File: config.mk
export PLATFORM = ihp-sg13g2
export DESIGN_NAME = rr_arbiter_8
export DESIGN_NICKNAME = d
export VERILOG_FILES = /design/src/rtl/rr_arbiter_8.sv
export SDC_FILE = /design/constraint.sdc
export NUM_CORES = 1
export LEC_CHECK = 0
export BUFFER_PORTS_ARGS = -buffer_cell sg13g2_buf_2
export CAP_MARGIN = 20
export CORE_UTILIZATION = 50
export CTS_BUF_LIST = sg13g2_buf_8 sg13g2_buf_16
export CTS_CLUSTER_SIZE = 6
export DETAILED_ROUTE_END_ITERATION = 8
export GPL_TIMING_DRIVEN = 0
export PLACE_DENSITY = 0.68
export SETUP_SLACK_MARGIN = 0.4
export SYNTH_ARGS = -nofsm -noshare
export SYNTH_HDL_FRONTEND = slang
export SYNTH_SLANG_ARGS = --single-unit
File: constraint.sdc
create_clock -name clk -period 1.5 [get_ports clk]
set_clock_uncertainty 0.1 [all_clocks]
set_input_delay 0.15 -clock clk [delete_from_list [all_inputs] [get_ports clk]]
set_output_delay 0.15 -clock clk [all_outputs]
set_load 0.1 [all_outputs]
File: src/rtl/rr_arbiter_8.sv
// ---------------------------------------------------------------------------
// rr_arbiter_8
//
// Eight-way round-robin arbiter with grant hold, release handshake and an
// optional hold timeout. Produces a registered grant index plus valid flag
// that drive the select and enable of a downstream 3-to-8 one-hot decoder.
// At most one grant is live at a time, and consecutive grants are separated
// by at least two idle cycles (RELEASE dead cycle plus IDLE arbitration).
//
// State table:
//   state      | meaning
//   -----------+-------------------------------------------------------------
//   ST_IDLE    | no grant; arbitrate over req starting at ptr each cycle
//   ST_GRANT   | grant_idx owns the resource; wait for done/withdraw/timeout
//   ST_RELEASE | one dead cycle after a grant before arbitration resumes
//
// Parameters:
//   TIMEOUT    max cycles a grant is held without done (0 disables timeout)
//   PTR_RESET  priority pointer value after reset (0..7)
//
// Ports:
//   clk          in   sole clock, rising edge
//   rst_n        in   asynchronous active-low reset
//   req[7:0]     in   level-sensitive request vector, bit i = requester i
//   done         in   current grantee finished (only looked at in ST_GRANT)
//   grant_idx    out  index of the granted requester (decoder select)
//   grant_valid  out  grant_idx is a live grant
//   timeout_err  out  one-cycle pulse on a timeout-forced release
// ---------------------------------------------------------------------------
module rr_arbiter_8 #(
    parameter int unsigned TIMEOUT   = 16,
    parameter int unsigned PTR_RESET = 0
) (
    input  logic       clk,
    input  logic       rst_n,
    input  logic [7:0] req,
    input  logic       done,
    output logic [2:0] grant_idx,
    output logic       grant_valid,
    output logic       timeout_err
);

    // hold_cnt must be able to reach TIMEOUT-1; keep at least one bit so the
    // counter still exists (and simply saturates) when the timeout is off.
    localparam int unsigned HW     = (TIMEOUT == 0) ? 1 : $clog2(TIMEOUT + 1);
    localparam int unsigned TC_INT = (TIMEOUT == 0) ? 0 : TIMEOUT - 1;

    localparam logic [HW-1:0] HOLD_TC  = HW'(TC_INT);
    localparam logic [HW-1:0] HOLD_MAX = {HW{1'b1}};
    localparam logic [HW-1:0] HOLD_ONE = HW'(1);
    localparam logic [2:0]    PTR_INIT = 3'(PTR_RESET);

    typedef enum logic [1:0] {
        ST_IDLE    = 2'd0,
        ST_GRANT   = 2'd1,
        ST_RELEASE = 2'd2
    } state_t;

    state_t        state_q,       state_d;
    logic [2:0]    ptr_q,         ptr_d;
    logic [HW-1:0] hold_cnt_q,    hold_cnt_d;
    logic [2:0]    grant_idx_q,   grant_idx_d;
    logic          grant_valid_q, grant_valid_d;
    logic          timeout_err_q, timeout_err_d;

    logic          win_found;
    logic [2:0]    win_idx;
    logic [2:0]    cand;
    logic          tmo_hit;

    // Rotating priority search: first set request at ptr, ptr+1, ... with
    // the 3-bit add providing the mod-8 wrap.
    always_comb begin
        win_found = 1'b0;
        win_idx   = ptr_q;
        cand      = ptr_q;
        for (int i = 0; i < 8; i++) begin
            cand = ptr_q + 3'(i);
            if (!win_found && req[cand]) begin
                win_found = 1'b1;
                win_idx   = cand;
            end
        end
    end

    assign tmo_hit = (TIMEOUT != 0) && (hold_cnt_q == HOLD_TC);

    always_comb begin
        state_d       = state_q;
        ptr_d         = ptr_q;
        hold_cnt_d    = hold_cnt_q;
        grant_idx_d   = grant_idx_q;
        grant_valid_d = grant_valid_q;
        timeout_err_d = 1'b0;

        case (state_q)
            ST_IDLE: begin
                grant_valid_d = 1'b0;
                if (win_found) begin
                    grant_idx_d   = win_idx;
                    grant_valid_d = 1'b1;
                    hold_cnt_d    = '0;
                    state_d       = ST_GRANT;
                end
            end

            ST_GRANT: begin
                // Exit priority: done, then withdrawal, then timeout. Only a
                // release that neither done nor withdrawal explains is flagged.
                if (done || !req[grant_idx_q] || tmo_hit) begin
                    grant_valid_d = 1'b0;
                    ptr_d         = grant_idx_q + 3'd1;
                    state_d       = ST_RELEASE;
                    timeout_err_d = !done && req[grant_idx_q];
                end else if (hold_cnt_q != HOLD_MAX) begin
                    hold_cnt_d = hold_cnt_q + HOLD_ONE;
                end
            end

            ST_RELEASE: begin
                grant_valid_d = 1'b0;
                state_d       = ST_IDLE;
            end

            default: begin
                grant_valid_d = 1'b0;
                state_d       = ST_IDLE;
            end
        endcase
    end

    always_ff @(posedge clk or negedge rst_n) begin
        if (!rst_n) begin
            state_q       <= ST_IDLE;
            ptr_q         <= PTR_INIT;
            hold_cnt_q    <= '0;
            grant_idx_q   <= 3'd0;
            grant_valid_q <= 1'b0;
            timeout_err_q <= 1'b0;
        end else begin
            state_q       <= state_d;
            ptr_q         <= ptr_d;
            hold_cnt_q    <= hold_cnt_d;
            grant_idx_q   <= grant_idx_d;
            grant_valid_q <= grant_valid_d;
            timeout_err_q <= timeout_err_d;
        end
    end

    assign grant_idx   = grant_idx_q;
    assign grant_valid = grant_valid_q;
    assign timeout_err = timeout_err_q;

endmodule
=== After elaboration in Yosys (flattened, before gate mapping) ===
Cells that the tools add are included.

* Bits of input ports: 11
* Register bits after elaboration: 15

* Reduce and logical (&&, ||, !) cells: 25
* Multiplexer cells: 45
* Equal/unequal tests: 7
* Magnitude comparators: 9
* Add/subtract/negate cells: 9

{| class="wikitable"
|+ Operators by type and width
! kind !! number
|-
| less-than comparator 3 x 4 -> 1 bit, second input constant || 9
|-
| binary-select mux 1 bit (select 3 bit) || 9
|-
| 2-to-1 mux 1 bit || 21
|-
| 2-to-1 mux 3 bit || 7
|-
| 2-to-1 mux 5 bit || 3
|-
| adder 3 bit, second input constant || 4
|-
| one-hot mux 5 bit (2 select lines) || 1
|-
| logical NOT 1 bit || 9
|-
| logical AND 1 bit || 8
|-
| inequality test 2 bit, second input constant || 4
|-
| adder 3 x 1 -> 3 bit, second input constant || 2
|-
| adder 3 x 2 -> 3 bit, second input constant || 2
|-
| AND reduction 2 bit || 3
|-
| adder 5 x 1 -> 5 bit, second input constant || 1
|-
| == test 5 x 4 -> 1 bit, second input constant || 1
|-
| inequality test 5 bit, second input constant || 1
|-
| 2-to-1 mux 2 bit || 2
|-
| one-hot mux 2 bit (2 select lines) || 1
|-
| AND reduction 4 bit || 1
|-
| == test 2 x 1 -> 1 bit, second input constant || 1
|-
| logical NOT 2 bit || 1
|-
| logical OR 1 bit || 2
|-
| one-hot mux 1 bit (2 select lines) || 1
|-
| nonzero test 2 bit || 1
|}

=== Depth between registers and ports, before layout ===
Gate-level depths: netlist of the first run.

* Depth in word-level cells: 26
* Depth in mapped cells: 11
* Mapped depth without buffers: 7

=== Worst setup path before layout of the first run ===
No wires, ideal clock.

* Kind: reg2reg
* Start: register grant_idx_q[0], in the netlist grant_idx[0]
* End: register hold_cnt_q[1]
* Library setup time: 0.119 ns
* Period minus slack after synthesis: 1.794 ns
* Required time: 1.281 ns
* Arrival: 1.575 ns
* Cell stages (with the launch flop): 9
* Setup slack: -0.294 ns
* Cells stage by stage: dfrbpq_1 buf_1 mux4_1 mux2_1 nand2b_1 nand3b_1 buf_2 mux2_1 a21o_1

* Cells in the longest elaborated chain, start to end: 7

{| class="wikitable"
|+ Ends and longest elaborated chain
! element !! line !! RTL
|-
| start: declaration || 62 || <nowiki>logic [2:0] grant_idx_q, grant_idx_d;</nowiki>
|-
| start signal: assignment || 144 || <nowiki>grant_idx_q <= grant_idx_d;</nowiki>
|-
| binary-select mux 1 bit (select 3 bit) || 110 || <nowiki>if (done || !req[grant_idx_q] || tmo_hit) begin</nowiki>
|-
| 2-to-1 mux 1 bit (not written as such) || 110 ||
|-
| logical NOT 1 bit || 110 ||
|-
| logical OR 1 bit (2 in a row) || 110 ||
|-
| inequality test 2 bit (no source line) || -- ||
|-
| AND reduction 4 bit (no source line) || -- ||
|-
| end signal: assignment || 143 || <nowiki>hold_cnt_q <= hold_cnt_d;</nowiki>
|-
| end: declaration || 61 || <nowiki>logic [HW-1:0] hold_cnt_q, hold_cnt_d;</nowiki>
|}

No other way between the ends. The select of a mux whose other input is x is not followed.
A chain may end at the register's enable or synchronous reset.

=== Worst setup path in the final report of the first run ===
* Start: register ptr_q[2]
* End: register hold_cnt_q[0]

* Cells in the longest elaborated chain, start to end: 26

{| class="wikitable"
|+ Ends and longest elaborated chain
! element !! line !! RTL
|-
| start: declaration || 60 || <nowiki>logic [2:0] ptr_q, ptr_d;</nowiki>
|-
| start signal: assignment || 142 || <nowiki>ptr_q <= ptr_d;</nowiki>
|-
| branches (longest 23 deep; another with adder 3 x 1 -> 3 bit) || -- ||
|-
| 2-to-1 mux 1 bit (*) || 79 || <nowiki>if (!win_found && req[cand]) begin</nowiki>
|-
| inequality test 2 bit (no source line) (*) || -- ||
|-
| AND reduction 4 bit (no source line) (*) || -- ||
|}

Every way passes the cells marked *. The select of a mux whose other input is x is not followed.

==> out/summary.txt, run 1 <==
IO Count: 16
Worst setup path end: hold_cnt_q[0]$_DFFE_PN0P_
Via count: 1,913
Max frequency: 0.598 GHz
Largest family of logic cells by synthesized area: simple AND/OR/NAND/NOR gates
Total CTS buffers: 5
Final HPWL DP: 5.09 mm
Synthesized cell area: 2970 um2
RSZ-0062 raised after global routing: true
Main area contributors after synthesis: dfrbpq_1 (25%), mux4_1 (13%), mux2_1 (8.6%)
CP Data Arrival Time: 1.58 ns
R2R cell count: 10
Initial antenna violation count: 0
Post-route insts no fill: 275
Routed wire per std cell: 27.4 um
Root cell of the clock tree: buf_8
Worst slew pin tran: 0.225 ns
Post-synthesis compound-gate area fraction: 14.8%
Setup Crit Path Kind: register to register
Setup crit start: ptr_q[2]$_DFFE_PN0P_
Core ar.: 5770 um2
R2r endpoint: hold_cnt_q[0]$_DFFE_PN0P_
Num rows: 20
Well Taps: 0
Synth area leader: dfrbpq_1
Reg2reg start: ptr_q[2]$_DFFE_PN0P_
Setup crit end kind: register
Avg Synthesized Cell Area: 14.6 um2
Synth Register Bits: 15
Synthesis-to-finish area growth: 34.8%
Die Y: 112 um
Setup violators final: 10
TritonCTS clock tree: done
Total number of yosys warnings: 1
Inst Count DP: 233
Worst min path class: register to register
All-Layer GR Usage: 8.44%
Period Utilization, post-route: 111%
Final worst slack: -0.172 ns
Register area: 744 um2
Final GP Congestion: 0.506
Endpoints failing hold: 0
Remaining Overflow, GRT: 0
Vias in the first global route: 1,859
Most common cell in the netlist: nand2_1
Worst Path Required: 1.41 ns
Relative slew slack: 91.0%
Share of cells above drive strength 1: 25.8%
Multiplexer share of the synthesized area: 21.4%
First-pass DRT Iterations: 4
Sequential element share of the synthesized area: 24.8%
Share of the synthesized area in the top cell type: 24.8%
Post-Syn Instances: 204
Area share of and/or/nand/nor cells after synthesis: 26.8%
Skew-Pair Late Insertion Delay: 0.14 ns
Post-synthesis xor/xnor area fraction: 1.96%
Failing checks: negative setup slack
Most Frequent Cell on Critical Path: buf_8
Critical path startpoint category: register
P per Cell Area: 1030 nW/um2
Iteration-0 DRC Markers: 233
Synth unique cells: 31
Fin util: 69.4%
IR drop worst, VDD: 11.6 mV
Ant diodes: 0
Status: finished, violations left
Fin nets: 285
Reg2Reg Setup Slack: -0.17 ns
Routed vias/inst: 6.96
H-Tree Depth: 2
Total of max-cap violations: 0
Mapped Nets: 215
Multi-input logic area: 2000 um2
First-pass GRT wire length: 11.8 mm
Most used flip-flop cell after synthesis: dfrbpq_1
Port-buffer cells: 12
Max-fanout violation count: 0
Largest net degree at the start of global routing: 9
CTS max path bufs: 2
CP cell instances: buf_8 -> mux2_1 -> mux4_1 -> a221oi_1 -> and4_1 -> or2_2 -> buf_8 -> buf_16 -> nand3_1 -> o21ai_1
Hold_ws: 0.186 ns
Routed wire length: 7.54 mm
Max Slew Vio Count: 0
Minimum clock period after layout: 1.67 ns
Worst path max stage delay: 0.23 ns
Leak: 0.150 uW
TritonCTS Sinks: 15
Commonest cells post-synth: nand2_1 (18), o21ai_1 (17), dfrbpq_1 (15), nor2_1 (15), mux2_1 (14)
Crit path max fanout: 7
Cts-stage hold buffer count: 0
Clock Pin Slew Worst Setup and Hold Paths: 0.03 ns
Fillers: 252
Post-route ant nets: 0
Die X: 112 um
DRC viols: 0
Die Area: 12,600 um2
Slowest CP cell: mux4_1
Starting density of the core: 51.4%
[state kept, by name (all words and copies together), names as in the netlist]
register,flops
state_q,2
hold_cnt_q,5
grant_valid,1
ptr_q,3
grant_idx,3
timeout_err,1
[worst max-delay path, delay by kind of cell (launching register included)]
family	cells	cell delay, ns
multiplexers	2	0.39
AND/OR/NAND/NOR	3	0.39
buffers and inverters	3	0.24
AO/OA/AOI/OAI	2	0.21
flip-flops	1	0.21
[layer usage]
metal	up-vias	global-route usage, %	routed length [um]
Metal5	-	0	6
Metal3	150	12.0	3050
Metal1	905	-	-
Metal2	856	22.0	3560
Metal4	2	1.24	916
[final cells by class]
cell class / instances / area share [%]
clock buffers: 5 / 2.95
clock inverters: 3 / 0.408
flip-flops and latches: 15 / 18.6
plain buffers: 19 / 8.25
inverters: 10 / 1.50
multi-input cells: 160 / 49.9
repair buffers: 63 / 18.4
[worst min path at each step]
stage | startpoint | end | slack (ns) | cells after the start
after floorplan | rst_n | grant_idx[2]$_DFFE_PN0P_ | 0.15 | 0
after global placement | hold_cnt_q[4]$_DFFE_PN0P_ | hold_cnt_q[4]$_DFFE_PN0P_ | 0.17 | 1
after detailed placement | hold_cnt_q[4]$_DFFE_PN0P_ | hold_cnt_q[4]$_DFFE_PN0P_ | 0.18 | 1
after CTS | hold_cnt_q[4]$_DFFE_PN0P_ | hold_cnt_q[4]$_DFFE_PN0P_ | 0.19 | 1
after global routing | hold_cnt_q[4]$_DFFE_PN0P_ | hold_cnt_q[4]$_DFFE_PN0P_ | 0.19 | 1
final | hold_cnt_q[4]$_DFFE_PN0P_ | hold_cnt_q[4]$_DFFE_PN0P_ | 0.19 | 1
[placed cells by master, fill, tap and decap left out, drive strengths merged, types with 6 or more instances in the layout]
cell type  count
mux2          14
nor2          15
a21oi         12
mux4          10
dfrbpq        15
nand2         18
nor2b          6
inv           13
nor3          10
and2           9
o21ai         17
a22oi          9
buf           87
nand3          8
[repair_timing]
action                                  4_1_cts  5_1_grt
pin swaps                                    15        7
endpoints found under the hold margin         0        0
endpoints found under the setup margin       15       15
gates resized for setup                      49        6
setup buffers                                31        3
[metrics by stage]
| stage | total power (uW) | area (um2) | setup TNS, ns | setup slack (ns) |
|---|---|---|---|---|
| final | 4120 | 4000 | -1.50 | -0.172 |
| after global routing | 4350 | 4000 | -2.68 | -0.293 |
| after CTS | 3940 | 3930 | -1.20 | -0.141 |
| after detailed placement | 3010 | 3240 | -6.34 | -0.740 |
| after global placement | 2910 | 3120 | -1.26 | -0.160 |
| after floorplan | 2580 | 3010 | -0.0220 | -0.0165 |
[logic make-up after synthesis]
| kind of cell | Yosys count |
|---|---|
| simple gates | 88 |
| compound gates | 44 |
| buf+inv | 29 |
| mux | 24 |
| flops | 15 |
| xor+xnor | 4 |
[power breakdown]
part	switching [uW]	internal (uW)	total (uW)
clock network	124	251	375
registers	91.1	767	858
logic	1390	1500	2890
total	1600	2520	4120
Note: power is estimated with default switching activity, not from simulation.
==> run 2: changes to the inputs <==
Settings changed: PLACE_DENSITY 0.68 to 0.66.
Clock period 1.5 ns to 1.6 ns, I/O delays scaled along.
==> run 2 against run 1 <==
Effect of this change:
- the run still ends with negative setup slack unresolved
- sequential power is 7.2% lower
- die area stayed put
- via count is 0.16% higher
- sequential share of layout area is 0.56 points lower
- critical path depth is 3 higher
- worst setup slack better by 0.11 ns
- hold slack better by 0.0055 ns
- utilization is 1.8 points higher
==> out/summary.txt, run 2 (same netlist as run 1, synthesis figures left out) <==
Post-Place Setup Slack: -0.619 ns
Relative slew slack: 90.7%
RSZ-0062 raised after global routing: true
Starting density of the core: 51.4%
Status: finished, violations left
Register area: 740 um2
P_sw: 1540 uW
Routed wire per std cell: 28.5 um
Share of power burned in registers: 19.7%
Clock Pin Slew Worst Setup and Hold Paths: 0.03 ns
Pwr Total: 4030 uW
Period Utilization, post-route: 104%
Largest Register: hold_cnt_q
Die Y: 112 um
Setup crit end kind: register
H-Tree Depth: 2
Share of cells above drive strength 1: 30.1%
Max-fanout violation count: 0
Total CTS buffers: 5
Launch point of the worst hold path: hold_cnt_q[4]$_DFFE_PN0P_
Commonest non-fill, non-tap cell in the layout: buf_2
CTS max path bufs: 2
Skew-Pair Late Insertion Delay: 0.14 ns
Worst min path class: register to register
Most frequent cells in the layout: buf_2 (29), buf_1 (24), buf_8 (20)
Comb pwr share: 71.6%
First-pass DRT Iterations: 6
TNS Setup: -0.311 ns
Initial antenna violation count: 0
Final GP Congestion: 0.502
Crit path max fanout: 8
Routed wire length: 7.75 mm
Max Slew Vio Count: 0
All-Layer GR Usage: 8.43%
Largest net degree at the start of global routing: 9
Fin util: 71.2%
TritonCTS clock tree: done
Fin nets: 282
Max frequency: 0.600 GHz
Final HPWL DP: 4.96 mm
Inst Count DP: 233
Sw frac: 38.3%
TritonCTS Sinks: 15
Iteration-0 DRC Markers: 227
First-pass GRT wire length: 11.9 mm
CP Data Arrival Time: 1.58 ns
Failing checks: negative setup slack
Metal4 wire length: 954 um
Die X: 112 um
Multi-input logic area: 2000 um2
Worst slew pin tran: 0.233 ns
IO Count: 16
Remaining Overflow, GRT: 0
Routed vias/inst: 7.04
Post-route insts no fill: 272
Minimum clock period after layout: 1.67 ns
Setup crit start: ptr_q[1]$_DFFE_PN0P_
Die Area: 12,600 um2
Cell internal pwr: 2490 uW
Port-buffer cells: 12
Endpoints failing hold: 0
P per Cell Area: 982 nW/um2
Final worst slack: -0.0658 ns
Routed wl Metal3: 3.20 mm
Num rows: 20
IR drop worst, VDD: 9.03 mV
Leak: 0.146 uW
Vias in the first global route: 1,883
Worst Path Required: 1.52 ns
Setup Crit Path Kind: register to register
Ant diodes: 0
Max FFs per register: 5
Total of max-cap violations: 0
DRC viols: 0
Via count: 1,916
Fillers: 250
Setup violators final: 7
Critical path startpoint category: register
Synthesis-to-finish area growth: 38.3%
Well Taps: 0
Clk pwr share: 8.7%
Root cell of the clock tree: buf_8
WL Metal2: 3.57 mm
Reg2reg start: ptr_q[1]$_DFFE_PN0P_
Core ar.: 5770 um2
Post-route ant nets: 0
==> run 2: cell type report <==
| class | count | share of cell area, % |
|---|---|---|
| Buffer | 19 | 8.09 |
| Clock buffer | 5 | 2.87 |
| Clock inverter | 3 | 0.398 |
| Inverter | 10 | 1.59 |
| Multi-Input combinational cell | 160 | 48.7 |
| Sequential cell | 15 | 18.0 |
| Timing Repair Buffer | 60 | 20.3 |
==> run 2: through the flow <==
step	instance area (um2)	hold slack (ns)
global placement	3120	0.170
global route	4110	0.202
finish	4110	0.192
detailed placement	3240	0.181
floorplan	3010	0.157
CTS	3900	0.190
==> run 2: power groups by stage <==
stage / combinational [uW] / clock, uW / sequential [uW]
final: 2890 / 349 / 796
after global routing: 3070 / 376 / 807
after CTS: 2530 / 347 / 795
after detailed placement: 2020 / 0 / 800
after global placement: 1940 / 0 / 797
after floorplan: 1450 / 0 / 966
==> run 2: per-layer routing <==
metal	part of all wire, %	GRT usage, %	up-vias
Metal5	0.18	0	-
Metal4	12	1.28	2
Metal3	41	12.6	149
Metal2	46	21.1	868
Metal1	-	-	897
==> run 2: critical path, cell delays in order, from the launching register on <==
cell	delay [ns]
dfrbpq_1	0.18
buf_8	0.08
buf_16	0.07
buf_16	0.07
buf_16	0.07
buf_16	0.07
and2_2	0.08
a22oi_1	0.15
nand3_1	0.15
buf_4	0.12
or4_1	0.16
nand3_1	0.07
or4_1	0.10
nand3_1	0.07
==> run 2: final timing paths <==
path / end / slack [ns] / cells after the start
hold / removal: hold_cnt_q[4]$_DFFE_PN0P_ / 0.19 / 1
setup / recovery: grant_idx[1]$_DFFE_PN0P_ / -0.07 / 13
min in group asynchronous: timeout_err$_DFF_PN0_ / 0.31 / 2
hold reg to reg: hold_cnt_q[4]$_DFFE_PN0P_ / 0.19 / 1
max in group asynchronous: hold_cnt_q[1]$_DFFE_PN0P_ / 0.79 / 3
setup reg to reg: grant_idx[1]$_DFFE_PN0P_ / -0.07 / 13
==> run 2: what timing repair did <==
item | 4_1_cts | 5_1_grt
hold buffers | 0 | 0
pin swaps | 15 | 9
setup buffers | 26 | 5
resized for setup | 50 | 23
setup endpoints to repair | 15 | 15
